`src/rtl/conv_quan_param_loader_pkg.sv`:
```
// Shared constants and state encoding for the quantization parameter loader.
// Imported by the loader and its stream interface.
package conv_quan_param_loader_pkg;

  localparam int CHANNEL_OUT_NUM = 8;
  localparam int GROUP_SHIFT     = 3;
  localparam int WIDTH_DATA_ADD  = 32;
  localparam int WIDTH_SHIFT     = 8;

  typedef enum logic [4:0] {
    ST_IDLE     = 5'b00001,
    ST_LD_BIAS  = 5'b00010,
    ST_LD_SCALE = 5'b00100,
    ST_LD_SHIFT = 5'b01000,
    ST_DONE     = 5'b10000
  } state_t;

endpackage

```
`src/rtl/conv_quan_param_loader_if.sv`:
```
// Valid/ready parameter stream feeding the loader.
// The loader is the slave; the DMA front end is the master.
interface conv_quan_param_loader_if #(
  parameter int DATA_W = 256
);

  logic [DATA_W-1:0] S_Data;
  logic              S_Valid;
  logic              S_Ready;

  modport master (
    output S_Data,
    output S_Valid,
    input  S_Ready
  );

  modport slave (
    input  S_Data,
    input  S_Valid,
    output S_Ready
  );

endinterface

```
`src/rtl/conv_quan_param_loader.sv`:
```
// Streams bias/scale/shift words per output-channel group into the
// quantization parameter RAMs and pulses Load_Done when finished.
module conv_quan_param_loader #(
  parameter int CHANNEL_OUT_NUM       = 8,
  parameter int WIDTH_CHANNEL_NUM_REG = 10,
  parameter int WIDTH_DATA_ADD        = 32,
  parameter int WIDTH_SHIFT           = 8,
  parameter int WIDTH_BIAS_RAM_ADDRA  = 9
) (
  input  logic clk,
  input  logic rst,
  input  logic Start_Load,
  input  logic [WIDTH_CHANNEL_NUM_REG-1:0] Channel_Out_Num_REG,
  conv_quan_param_loader_if.slave s,
  output logic bias_wea,
  output logic scale_wea,
  output logic shift_wea,
  output logic [WIDTH_BIAS_RAM_ADDRA-1:0] param_addra,
  output logic [CHANNEL_OUT_NUM*WIDTH_DATA_ADD-1:0] bias_dina,
  output logic [CHANNEL_OUT_NUM*WIDTH_DATA_ADD-1:0] scale_dina,
  output logic [CHANNEL_OUT_NUM*WIDTH_SHIFT-1:0] shift_dina,
  output logic Busy,
  output logic Load_Done
);

  import conv_quan_param_loader_pkg::*;

  localparam int CW = WIDTH_CHANNEL_NUM_REG;
  localparam int SW = CHANNEL_OUT_NUM*WIDTH_SHIFT;

  state_t state, nxt;

  logic [CW-1:0] grp_cnt;
  logic [CW-1:0] grp_num;
  logic [CW-1:0] grp_req;
  logic          start;
  logic          acc;
  logic          last;

  assign grp_req   = Channel_Out_Num_REG >> GROUP_SHIFT;
  assign start     = (state == ST_IDLE) && Start_Load;
  assign s.S_Ready = (state == ST_LD_BIAS)
                  || (state == ST_LD_SCALE)
                  || (state == ST_LD_SHIFT);
  assign acc       = s.S_Valid && s.S_Ready;
  assign last      = (grp_cnt + CW'(1)) == grp_num;
  assign Busy      = (state != ST_IDLE);

  always_ff @(posedge clk) begin
    if (rst) state <= ST_IDLE;
    else     state <= nxt;
  end

  always_comb begin
    nxt = state;
    unique case (state)
      ST_IDLE: begin
        if (Start_Load)
          nxt = (grp_req == '0) ? ST_DONE : ST_LD_BIAS;
      end
      ST_LD_BIAS:  if (acc) nxt = ST_LD_SCALE;
      ST_LD_SCALE: if (acc) nxt = ST_LD_SHIFT;
      ST_LD_SHIFT: if (acc) nxt = last ? ST_DONE : ST_LD_BIAS;
      ST_DONE:     nxt = ST_IDLE;
      default:     nxt = ST_IDLE;
    endcase
  end

  // One-cycle registered write port; address is the group at acceptance.
  always_ff @(posedge clk) begin
    if (rst) begin
      grp_cnt     <= '0;
      grp_num     <= '0;
      bias_wea    <= 1'b0;
      scale_wea   <= 1'b0;
      shift_wea   <= 1'b0;
      param_addra <= '0;
      bias_dina   <= '0;
      scale_dina  <= '0;
      shift_dina  <= '0;
      Load_Done   <= 1'b0;
    end else begin
      Load_Done <= (nxt == ST_DONE);
      bias_wea  <= acc && (state == ST_LD_BIAS);
      scale_wea <= acc && (state == ST_LD_SCALE);
      shift_wea <= acc && (state == ST_LD_SHIFT);
      if (acc)
        param_addra <= grp_cnt[WIDTH_BIAS_RAM_ADDRA-1:0];
      if (acc && (state == ST_LD_BIAS))
        bias_dina <= s.S_Data;
      if (acc && (state == ST_LD_SCALE))
        scale_dina <= s.S_Data;
      if (acc && (state == ST_LD_SHIFT))
        shift_dina <= s.S_Data[SW-1:0];
      if (start) begin
        grp_cnt <= '0;
        grp_num <= grp_req;
      end else if (acc && (state == ST_LD_SHIFT)) begin
        grp_cnt <= grp_cnt + CW'(1);
      end
    end
  end

endmodule

```
`src/flat_wrapper.sv`:
```
// flat-port wrapper written by rule: the top's interface ports become plain ports
module conv_quan_param_loader_flat import conv_quan_param_loader_pkg::*;
#(
  parameter int CHANNEL_OUT_NUM       = 8,
  parameter int WIDTH_CHANNEL_NUM_REG = 10,
  parameter int WIDTH_DATA_ADD        = 32,
  parameter int WIDTH_SHIFT           = 8,
  parameter int WIDTH_BIAS_RAM_ADDRA  = 9
)
  (clk, rst, Start_Load, Channel_Out_Num_REG, bias_wea, scale_wea, shift_wea, param_addra, bias_dina, scale_dina, shift_dina, Busy, Load_Done, s_S_Data, s_S_Valid, s_S_Ready);
  conv_quan_param_loader_if #(.DATA_W((256))) s_i ();
  input  logic clk;
  input  logic rst;
  input  logic Start_Load;
  input  logic [WIDTH_CHANNEL_NUM_REG-1:0] Channel_Out_Num_REG;
  output logic bias_wea;
  output logic scale_wea;
  output logic shift_wea;
  output logic [WIDTH_BIAS_RAM_ADDRA-1:0] param_addra;
  output logic [CHANNEL_OUT_NUM*WIDTH_DATA_ADD-1:0] bias_dina;
  output logic [CHANNEL_OUT_NUM*WIDTH_DATA_ADD-1:0] scale_dina;
  output logic [CHANNEL_OUT_NUM*WIDTH_SHIFT-1:0] shift_dina;
  output logic Busy;
  output logic Load_Done;
  input wire logic [$bits(s_i.S_Data)-1:0] s_S_Data;
  input wire logic [$bits(s_i.S_Valid)-1:0] s_S_Valid;
  output wire logic [$bits(s_i.S_Ready)-1:0] s_S_Ready;
  assign s_i.S_Data = s_S_Data;
  assign s_i.S_Valid = s_S_Valid;
  assign s_S_Ready = s_i.S_Ready;
  conv_quan_param_loader #(.CHANNEL_OUT_NUM(CHANNEL_OUT_NUM), .WIDTH_CHANNEL_NUM_REG(WIDTH_CHANNEL_NUM_REG), .WIDTH_DATA_ADD(WIDTH_DATA_ADD), .WIDTH_SHIFT(WIDTH_SHIFT), .WIDTH_BIAS_RAM_ADDRA(WIDTH_BIAS_RAM_ADDRA)) u_core (.clk(clk), .rst(rst), .Start_Load(Start_Load), .Channel_Out_Num_REG(Channel_Out_Num_REG), .s(s_i), .bias_wea(bias_wea), .scale_wea(scale_wea), .shift_wea(shift_wea), .param_addra(param_addra), .bias_dina(bias_dina), .scale_dina(scale_dina), .shift_dina(shift_dina), .Busy(Busy), .Load_Done(Load_Done));
endmodule
```
`config.mk`:
```
export PLATFORM = asap7
export DESIGN_NAME = conv_quan_param_loader_flat
export DESIGN_NICKNAME = d
export VERILOG_FILES = /design/src/rtl/conv_quan_param_loader_pkg.sv /design/src/rtl/conv_quan_param_loader_if.sv /design/src/rtl/conv_quan_param_loader.sv /design/src/flat_wrapper.sv
export SDC_FILE = /design/constraint.sdc
export NUM_CORES = 1
export LEC_CHECK = 0
export ABC_AREA = 1
export BUFFER_PORTS_ARGS = -buffer_cell BUFx2_ASAP7_75t_R
export CORE_ASPECT_RATIO = 0.7
export CORE_MARGIN = 1
export CORE_UTILIZATION = 30
export CORNER = TC
export CTS_BUF_LIST = BUFx8_ASAP7_75t_R
export DETAILED_ROUTE_END_ITERATION = 12
export GPL_TIMING_DRIVEN = 0
export PLACE_DENSITY = 0.58
export SYNTH_ARGS = -nofsm -noshare
export SYNTH_HDL_FRONTEND = slang
export SYNTH_SLANG_ARGS = --single-unit
```
`constraint.sdc`:
```
# times in ps, capacitances in fF
create_clock -name clk -period 330 [get_ports clk]
set_input_delay 66 -clock clk [delete_from_list [all_inputs] [get_ports clk]]
set_output_delay 66 -clock clk [all_outputs]
set_load 2 [all_outputs]
```
==> results of run 1 <==
flip-flops by register name (all words and copies together) (netlist names), 5 cells and up:
signal	flops
u_core.bias_dina	256
u_core.shift_dina	64
u_core.param_addra	9
u_core.scale_dina	256
u_core.grp_num	7
u_core.state	5
u_core.grp_cnt	10
worst paths after layout:
| path | startpoint | to | slack [ps] | depth (start not counted) |
|---|---|---|---|---|
| worst min-delay path | s_S_Data[80] | u_core.scale_dina[80] | 12 | 3 |
| worst min register to register | u_core.bias_dina[18] | u_core.bias_dina[18] | 67 | 2 |
| worst max-delay path | u_core.state[2] | u_core.bias_dina[100] | -19 | 11 |
| worst max register to register | u_core.state[2] | u_core.bias_dina[100] | -19 | 11 |
power by group through the flow:
stage / clock network (W) / registers (W) / logic [W]
final: 0.00176 / 0.00224 / 0.000382
after global routing: 0.00186 / 0.00224 / 0.000399
after CTS: 0.00178 / 0.00224 / 0.000366
after detailed placement: 0 / 0.00231 / 0.000299
after global placement: 0 / 0.00231 / 0.000299
after floorplan: 0 / 0.00231 / 0.000172
what timing repair did:
item | 4_1_cts | 5_1_grt
hold endpoints to repair | 331 | 0
gates cloned | 10 | 43
endpoints found under the setup margin | 460 | 413
pin swaps | 15 | 71
setup buffers | 9 | 24
resized for setup | 85 | 178
hold buffers | 264 | 0
Yosys cell counts:
cell type / n / area (um^2)
BUFx4f: 18 / 2.10
BUFx2: 139 / 10.1
INVx1: 622 / 27.2
BUFx12f: 1 / 0.262
AND2x2: 12 / 1.05
AO21x1: 1 / 0.0875
BUFx6f: 36 / 5.25
AND4x1: 1 / 0.102
NOR2x1: 21 / 1.84
INVx2: 8 / 0.467
NOR3x1: 3 / 0.481
OR3x1: 2 / 0.175
AOI21x1: 10 / 1.17
AOI221x1: 1 / 0.204
NAND3x1: 6 / 0.962
DFFHQNx1: 611 / 178
AND2x4: 1 / 0.146
XOR2x2: 3 / 0.481
OA21x2: 1171 / 120
NAND2x2: 3 / 0.437
OAI21x1: 14 / 1.63
XOR2x1: 2 / 0.350
NAND3x2: 1 / 0.292
NAND2x1: 35 / 3.06
OA211x2: 14 / 1.63
AND3x1: 4 / 0.350
XNOR2x2: 1 / 0.160
BUFx3: 3 / 0.262
NOR2x2: 5 / 0.729
OR4x1: 1 / 0.102
through the flow:
stage,instance area (um^2),util,TNS (ps),setup slack (ps)
after floorplan,359,-,0,52.1
after global placement,429,0.363,-11463,-41.7
after detailed placement,429,0.363,-11514,-41.7
after CTS,472,0.400,-101,-25.5
after global routing,489,0.414,-5652,-32.3
final,489,0.414,-2139,-19.4
kinds of logic (layout without fill, tap and decap cells):
| group | count (synthesis) | count (layout) | synth area share |
|---|---|---|---|
| flip-flops | 611 | 611 | 0.497 |
| buffers and inverters | 827 | 2152 | 0.127 |
| AO/OA/AOI/OAI | 1211 | 1211 | 0.346 |
| XOR/XNOR | 6 | 6 | 0.00276 |
| AND/OR/NAND/NOR | 95 | 95 | 0.0271 |
layer usage:
layer	part of all wire	routed length [um]	GRT usage	vias up
M5	0.063	804	0.0389	16
M1	-	-	-	11300
M3	0.45	5740	0.206	1860
M4	0.10	1300	0.0499	710
M2	0.38	4860	0.227	15900
M6	0.0022	28	0.00229	4
M7	0	0	0	-
cells in the final DEF (no fill, tap or decap):
cell type / n
BUFx8: 90
DFFHQNx1: 611
NOR2x1: 21
INVx2: 9
AND2x4: 1
AOI221x1: 1
OR3x1: 2
XOR2x2: 3
AOI21x1: 10
OA211x2: 14
NAND3x2: 1
NAND2x1: 35
INVx4: 4
INVx8: 1
AO21x1: 1
NAND2x2: 3
AND3x4: 1
BUFx6f: 22
NAND3x1: 6
OA21x2: 1171
BUFx2: 1249
NOR3x1: 3
AND4x1: 1
AND3x1: 2
OR4x1: 1
AND2x2: 12
INVx3: 4
BUFx4f: 9
BUFx4: 1
BUFx3: 19
XOR2x1: 2
AND3x2: 1
INVx6: 1
BUFx12f: 97
NOR2x2: 5
OAI21x1: 14
XNOR2x2: 1
INVx1: 646
layout make-up:
type                            instances  area, um^2  share of cell area
Tap cell                              266        7.76              0.0159
Multi-Input combinational cell       1312         135               0.276
Inverter                              630        27.8              0.0569
Timing Repair Buffer                 1203        98.8               0.202
Clock inverter                         35        1.85             0.00379
Sequential cell                       611         178               0.364
Buffer                                194        23.7              0.0485
Clock buffer                           90        15.7              0.0322
worst max-delay path: cells and delay by family (launching register included):
kind                   cells  cell delay (ps)
DFF                        1               69
buffers and inverters      8              155
and+or+nand+nor            2               66
AOI/OAI and AO/OA          1               20
==> results.json, run 1 <==
{
  "intPower_w": 0.00338,
  "max_stage_delay_ps": 69,
  "clock_latency_ps": 95,
  "nets": 4296,
  "hold_viol_final": 0,
  "antenna_cells": 0,
  "grt_pass1_vias": 26400,
  "vdd_drop_max_mv": 3.26,
  "worst_slew_margin_rel": 0.668,
  "start_util": 0.304,
  "hold_ws_ps": 12.1,
  "combPwrFrac": 0.087,
  "overflow": 0,
  "rsz0062_at_grt": "true",
  "synth_nets": 3020,
  "drc_errors": 0,
  "synth_seq_area_share": 0.497,
  "die_h_um": 30.9,
  "cellLeakagePower_nw": 597,
  "first_iter_violations": 323,
  "die-width_um": 43.3,
  "via_per_inst": 6.86,
  "crit_type": "flop to flop",
  "area_growth_syn_to_layout_pct": 36.3,
  "violations": "setup timing",
  "worstPathCellList": "INVx2, OR4x1, BUFx3, INVx3, NAND2x2, BUFx6f, INVx8, BUFx12f, BUFx3, BUFx12f, OA21x2",
  "yosysUniqueCellTypes": 30,
  "cts_tree": "built",
  "path_clk_slew_ps": 16,
  "seqPwrFrac": 0.511,
  "finalWeightedCongestion": 0.591,
  "clockBufferDepth": 3,
  "synthesis.area_um2": 359,
  "synth_warnings": 1,
  "final_cells": 4341,
  "n_fill_cell": 5894,
  "wirelength_mm": 12.7,
  "root_buffer": "BUFx8",
  "p_per_area_nw_per_um2": 8960,
  "htree_levels": 3,
  "startpoint_type": "flop",
  "syn_area_per_cell_um2": 0.130,
  "detail_route.wl_per_cell_um": 2.93,
  "core_um2": 1180,
  "grt.total_usage": 0.106,
  "end_kind": "flop",
  "drt_pass1_iterations": 4,
  "status": "finished with violations",
  "p_clk_frac": 0.402,
  "swShare": 0.228,
  "ios": 861,
  "drive_gt1_frac": 0.667,
  "p_sw_w": 0.000999,
  "power_w": 0.00438,
  "grt_max_degree": 12,
  "dp_cells": 3872,
  "cp.arrival_ps": 428,
  "fin_skew_ps": 8.31,
  "min_period_over_period": 1.06,
  "finalWorstSetupSlack_ps": -19.4,
  "setup_violations": 223,
  "hold_path.class": "input pin to flop",
  "cap_violations": 0,
  "period_minus_slack_ps": 349,
  "max_freq_mhz": 2860,
  "std_cell_rows": 106,
  "clkSinkCount": 611,
  "hpwl_mm": 9.39,
  "worst-path-max-fanout": 8,
  "grt_pass1_wl_mm": 17.3,
  "worst_slew_pin_slew_ps": 106,
  "numCtsBuffers": 74,
  "crit_slowest_cell": "DFFHQNx1",
  "syn_inst": 2750,
  "io_buffers": 856,
  "yosys_register_bits": 611,
  "num_vias": 29800,
  "crit_required_ps": 408,
  "die_area_um2": 1340,
  "ant_nets": 0,
  "slew_viol_final": 0
}
Power figures use the tool's default switching activity.
==> run 2: changes to the inputs <==
--- a/config.mk
+++ b/config.mk
@@ -5,7 +5,6 @@
 export SDC_FILE = /design/constraint.sdc
 export NUM_CORES = 1
 export LEC_CHECK = 0
-export ABC_AREA = 1
 export BUFFER_PORTS_ARGS = -buffer_cell BUFx2_ASAP7_75t_R
 export CORE_ASPECT_RATIO = 0.7
 export CORE_MARGIN = 1
@@ -14,7 +13,7 @@
 export CTS_BUF_LIST = BUFx8_ASAP7_75t_R
 export DETAILED_ROUTE_END_ITERATION = 12
 export GPL_TIMING_DRIVEN = 0
-export PLACE_DENSITY = 0.58
+export PLACE_DENSITY = 0.6
 export SYNTH_ARGS = -nofsm -noshare
 export SYNTH_HDL_FRONTEND = slang
 export SYNTH_SLANG_ARGS = --single-unit
==> constraint.sdc (replaced) <==
# times in ps, capacitances in fF
create_clock -name clk -period 280 [get_ports clk]
set_input_delay 56 -clock clk [delete_from_list [all_inputs] [get_ports clk]]
set_output_delay 56 -clock clk [all_outputs]
set_load 2 [all_outputs]
==> results.json, run 2 <==
{
  "wirelength_mm": 13.1,
  "ant_nets": 0,
  "violations": "setup timing",
  "period_minus_slack_ps": 325,
  "cp.arrival_ps": 269,
  "area_growth_syn_to_layout_pct": 46.6,
  "clockBufferDepth": 3,
  "reg2reg_depth": 10,
  "crit_required_ps": 224,
  "syn_area_per_cell_um2": 0.130,
  "core_um2": 1160,
  "crit_slowest_cell": "DFFHQNx1",
  "worst_slew_pin_slew_ps": 93.5,
  "startpoint_type": "flop",
  "max_freq_mhz": 3070,
  "slew_viol_final": 0,
  "clock_latency_ps": 94,
  "io_buffers": 856,
  "yosys_register_bits": 611,
  "numCtsBuffers": 73,
  "min_period_over_period": 1.16,
  "ys_top_cells_by_area": "DFFHQNx1 (51%), OA211x2 (20%), NAND2x1 (13%)",
  "path_buf_inv": 2,
  "hold_path.class": "input pin to flop",
  "nets": 4314,
  "detail_route.wl_per_cell_um": 3.01,
  "end_kind": "output pin",
  "die_area_um2": 1310,
  "grt.total_usage": 0.112,
  "finalWorstSetupSlack_ps": -45.2,
  "final_cell_mix": "BUFx2 (1224), INVx1 (628), DFFHQNx1 (611), OA211x2 (593), NAND2x1 (338)",
  "setup_tns_ps": -14950,
  "ys_top_cells_by_count": "DFFHQNx1 (611), INVx1 (603), OA211x2 (593)",
  "hpwl_mm": 9.45,
  "async_reset_ff_frac": 0,
  "worst_slew_margin_rel": 0.708,
  "intPower_w": 0.00393,
  "holdPathStages": 3,
  "n_fill_cell": 5579,
  "root_buffer": "BUFx8",
  "top_regs": "u_core.bias_dina: 256 flops, u_core.scale_dina: 256 flops, u_core.shift_dina: 64 flops",
  "vdd_drop_max_mv": 3.33,
  "final_common_cell": "BUFx2",
  "setup_violations": 585,
  "die-width_um": 42.8,
  "dr_wl_m3_mm": 5.90,
  "p_clk_frac": 0.404,
  "worstHoldEndpoint": "u_core.scale_dina[239]",
  "crit_type": "flop to output pin",
  "cp_common_cell": "NAND2x1",
  "first_iter_violations": 679,
  "rsz0062_at_grt": "true",
  "hold_ws_ps": 10.0,
  "hold_viol_final": 0,
  "worst-path-max-fanout": 4,
  "power_w": 0.00512,
  "r2r_end": "u_core.bias_dina[140]",
  "cap_violations": 0,
  "worstPathCellList": "NAND2x1, AOI211x1, NAND2x1, INVx1, BUFx3",
  "reg2reg_slack_ps": -43,
  "max_stage_delay_ps": 65,
  "seqPwrFrac": 0.518,
  "clkSinkCount": 611,
  "synth_seq_area_share": 0.509,
  "register_area_um2": 178,
  "wl_m4_mm": 1.43,
  "cts_tree": "built",
  "ios": 861,
  "synth_warnings": 1,
  "drt_pass1_iterations": 4,
  "p_sw_w": 0.00119,
  "overflow": 0,
  "grt_pass1_wl_mm": 17.7,
  "holdCritStartpoint": "s_S_Data[239]",
  "combPwrFrac": 0.078,
  "rr_startpoint": "u_core.state[3]",
  "via_per_inst": 7.16,
  "htree_levels": 3,
  "std_cell_rows": 105,
  "finalWeightedCongestion": 0.603,
  "drive_gt1_frac": 0.602,
  "grt_max_degree": 13,
  "start_util": 0.303,
  "status": "finished with violations",
  "drc_errors": 0,
  "yosysUniqueCellTypes": 27,
  "yosysMostFrequentCell": "DFFHQNx1",
  "path_clk_slew_ps": 16,
  "num_vias": 31200,
  "synthesis.area_um2": 350,
  "grt_pass1_vias": 27400,
  "yosys.area.top_type_share": 0.509,
  "synth_top_cell_by_area": "DFFHQNx1",
  "die_h_um": 30.6,
  "synth_nets": 2964,
  "synth_ff_type": "DFFHQNx1",
  "antenna_cells": 0,
  "p_per_area_nw_per_um2": 9970,
  "wl_m2_mm": 4.98,
  "swShare": 0.232,
  "fin_skew_ps": 6.10,
  "crit_family": "flip-flops",
  "syn_inst": 2694,
  "multiInputGateArea_um2": 142,
  "cellLeakagePower_nw": 642
}
==> run 2: changes by cell type after synthesis, sizes merged, moves of 10 or more <==
| cell | previous run | this run |
|---|---|---|
| AND2 | 13 | 3 |
| INV | 630 | 603 |
| NAND2 | 38 | 538 |
| NOR2 | 26 | 7 |
| OA21 | 1171 | 4 |
| OA211 | 14 | 593 |
| OAI21 | 14 | 4 |
| OR2 | 0 | 69 |
==> run 2: cell type report <==
type                            count  area share
Buffer                            199      0.0586
Clock buffer                       87      0.0296
Clock inverter                     43     0.00511
Inverter                          603      0.0515
Multi-Input combinational cell   1275       0.277
Sequential cell                   611       0.347
Tap cell                          263      0.0149
Timing Repair Buffer             1281       0.216
==> run 2: cell families (layout without fill, tap and decap cells) <==
| kind of cell | Yosys count | count (layout) | synth area share |
|---|---|---|---|
| buffers and inverters | 808 | 2213 | 0.119 |
| AOI/OAI and AO/OA | 611 | 611 | 0.203 |
| xor gates and xnor gates | 12 | 12 | 0.00558 |
| and+or+nand+nor | 652 | 652 | 0.164 |
| DFF | 611 | 611 | 0.509 |
==> run 2: through the flow <==
step | instance area (um^2) | setup WS [ps] | util | cells
floorplan | 350 | 2.18 | - | 2694
global placement | 420 | -73.3 | 0.364 | 3813
detailed placement | 420 | -71.9 | 0.364 | 3813
CTS | 486 | -57.7 | 0.421 | 4272
global route | 513 | -66.3 | 0.444 | 4362
finish | 513 | -45.2 | 0.444 | 4362
==> run 2: worst reg2reg max path: cells and delay by family, from the launching register on <==
family / cells / stage delay [ps]
compound gates: 1 / 33
buf+inv: 8 / 179
flops: 1 / 68
simple gates: 1 / 35
==> run 2: worst max-delay path by stage <==
| stage | start | endpoint | slack [ps] | depth (start not counted) |
|---|---|---|---|---|
| final | u_core.state[1] | s_S_Ready | -45 | 5 |
| after floorplan | u_core.grp_cnt[1] | u_core.Load_Done | 2 | 7 |
| after global placement | s_S_Valid | u_core.bias_dina[169] | -73 | 8 |
| after detailed placement | s_S_Valid | u_core.bias_dina[169] | -72 | 8 |
| after CTS | u_core.state[3] | s_S_Ready | -58 | 5 |
| after global routing | u_core.state[1] | s_S_Ready | -66 | 5 |
==> run 2: power by group through the flow <==
| stage | logic, W | registers, W | clock network (W) |
|---|---|---|---|
| finish | 0.000397 | 0.00265 | 0.00207 |
| CTS | 0.000370 | 0.00265 | 0.00208 |
| detailed placement | 0.000286 | 0.00274 | 0 |
| global route | 0.000414 | 0.00265 | 0.00217 |
| floorplan | 0.000137 | 0.00273 | 0 |
| global placement | 0.000285 | 0.00274 | 0 |
==> run 2: repair_timing <==
action | in CTS | in global routing
endpoints found under the hold margin | 523 | 18
setup endpoints to repair | 579 | 600
gates cloned | 33 | 33
gates resized for setup | 492 | 360
setup buffers | 28 | 54
pin swaps | 94 | 129
hold buffers | 268 | 14
==> run 2: metal layers <==
layer,vias to the layer above,GRT usage,part of all wire
M6,4,0.000798,0.00030
M1,11300,-,-
M4,781,0.0458,0.11
M5,4,0.0370,0.062
M7,-,0,0
M2,16700,0.252,0.38
M3,2444,0.216,0.45
==> run 3: changes to the inputs <==
--- a/config.mk
+++ b/config.mk
@@ -13,7 +13,7 @@
 export CTS_BUF_LIST = BUFx8_ASAP7_75t_R
 export DETAILED_ROUTE_END_ITERATION = 12
 export GPL_TIMING_DRIVEN = 0
-export PLACE_DENSITY = 0.6
+export PLACE_DENSITY = 0.57
 export SYNTH_ARGS = -nofsm -noshare
 export SYNTH_HDL_FRONTEND = slang
 export SYNTH_SLANG_ARGS = --single-unit
==> results.json, run 3 (synthesized netlist as in run 2, its figures left out) <==
{
  "ios": 861,
  "cp.arrival_ps": 408,
  "worstPathCellList": "BUFx3, BUFx6f, INVx2, OR4x2, BUFx6f, OR4x1, OR2x2, XNOR2x2, AND2x2",
  "root_buffer": "BUFx8",
  "dp_slack_ps": -76.8,
  "crit_type": "flop to flop",
  "antenna_cells": 0,
  "fin_skew_ps": 6.37,
  "numCtsBuffers": 72,
  "grt_busiest_layer": "M2",
  "core_um2": 1160,
  "final_cells": 4391,
  "hpwl_mm": 9.61,
  "use_m4": 0.0395,
  "clkSinkCount": 611,
  "status": "finished with violations",
  "clock_latency_ps": 93,
  "max_freq_mhz": 3060,
  "hold_viol_final": 0,
  "drt_pass1_iterations": 4,
  "wirelength_mm": 13.7,
  "top_regs": "u_core.bias_dina: 256 flops, u_core.scale_dina: 256 flops, u_core.shift_dina: 64 flops",
  "rsz0062_at_grt": "true",
  "p_per_area_nw_per_um2": 9640,
  "worst_slew_margin_rel": 0.725,
  "io_buffers": 856,
  "cap_violations": 0,
  "final_common_cell": "BUFx2",
  "crit_slowest_cell": "DFFHQNx1",
  "path_clk_slew_ps": 16,
  "overflow": 0,
  "reg2reg_depth": 9,
  "hold_path.class": "input pin to flop",
  "holdPathStages": 2,
  "cts_tree": "built",
  "final_cell_mix": "BUFx2 (1196), INVx1 (616), DFFHQNx1 (610), OA211x2 (593), NAND2x2 (379)",
  "die_area_um2": 1310,
  "slew_viol_final": 0,
  "cellLeakagePower_nw": 714,
  "first_iter_violations": 619,
  "clockBufferDepth": 3,
  "reg2reg_slack_ps": -47,
  "area_growth_syn_to_layout_pct": 54.3,
  "ant_nets": 0,
  "htree_levels": 3,
  "drc_errors": 0,
  "cp_common_cell": "BUFx6f",
  "grt_pass1_vias": 27600,
  "std_cell_rows": 105,
  "crit_required_ps": 362,
  "startpoint_type": "flop",
  "period_minus_slack_ps": 327,
  "die_h_um": 30.6,
  "hold_ws_ps": 10.7,
  "dp_cells": 3813,
  "drive_gt1_frac": 0.651,
  "setup_violations": 587,
  "detail_route.wl_per_cell_um": 3.11,
  "finalWorstSetupSlack_ps": -46.6,
  "num_vias": 31400,
  "start_util": 0.303,
  "vdd_drop_max_mv": 3.57,
  "max_stage_delay_ps": 67,
  "end_kind": "flop",
  "gr-usage-m3": 0.225,
  "grt_pass1_wl_mm": 18.4,
  "nets": 4351,
  "worst_slew_pin_slew_ps": 87.8,
  "worst-path-max-fanout": 4,
  "grt_max_degree": 13,
  "die-width_um": 42.8,
  "finalWeightedCongestion": 0.597,
  "grt.total_usage": 0.118,
  "grt_use_m2": 0.273,
  "min_period_over_period": 1.17,
  "via_per_inst": 7.15,
  "violations": "setup timing"
}
==> run 3: cell types whose count changed in the layout (fill, tap and decap cells not counted), moves of 4 or more <==
cell     before   now
BUFx12f     144   216
BUFx2      1224  1196
BUFx3        35    30
BUFx4f        9    15
BUFx6f       64    60
BUFx8        87    95
INVx1       628   616
INVx2        10     5
NAND2x1     338   159
NAND2x2     200   379
==> run 3: metrics by stage <==
stage,TNS (ps),utilization,total power (W),area [um^2]
after floorplan,0,-,0.00287,350
after global routing,-23661,0.468,0.00532,540
after global placement,-35125,0.364,0.00302,420
after CTS,-15596,0.445,0.00520,515
after detailed placement,-35162,0.364,0.00302,420
final,-17659,0.468,0.00521,540
==> run 3: worst paths after layout <==
check	end	startpoint
hold reg to reg	u_core.shift_dina[12]	u_core.shift_dina[12]
hold / removal	u_core.bias_dina[14]	s_S_Data[14]
setup reg to reg	u_core.grp_cnt[9]	u_core.state[1]
setup / recovery	u_core.grp_cnt[9]	u_core.state[1]
==> run 3: final cells by class <==
class	instances	area (um^2)
inverters	603	26.5
plain buffers	190	31.9
clock buffers	95	16.6
clock inverters	26	1.49
well taps	263	7.67
flip-flops and latches	611	178
multi-input cells	1275	153
fillers	5501	615
repair buffers	1328	125
==> run 3: timing repair <==
item | CTS | global route
hold buffers | 268 | 0
pin swaps | 204 | 237
hold endpoints to repair | 524 | 0
endpoints found under the setup margin | 578 | 604
resized for setup | 844 | 470
setup buffers | 65 | 58
cloned | 80 | 25
==> run 3: worst max-delay path: cells and delay by family, from the launching register on <==
| kind | cells | cell delay (ps) |
|---|---|---|
| buffers and inverters | 4 | 72 |
| xor gates and xnor gates | 1 | 28 |
| and+or+nand+nor | 4 | 145 |
| DFF | 1 | 67 |
==> run 3: routing by layer <==
layer	up-vias	wire length, um
M1	11400	-
M2	17000	5240
M3	2317	6180
M4	769	1380
M5	4	857
M6	0	0
M7	-	0
==> run 3: power by group <==
group / switching [W] / internal (W)
Combinational: 0.000196 / 0.000227
Sequential: 0.0000241 / 0.00263
Clock: 0.000963 / 0.00117
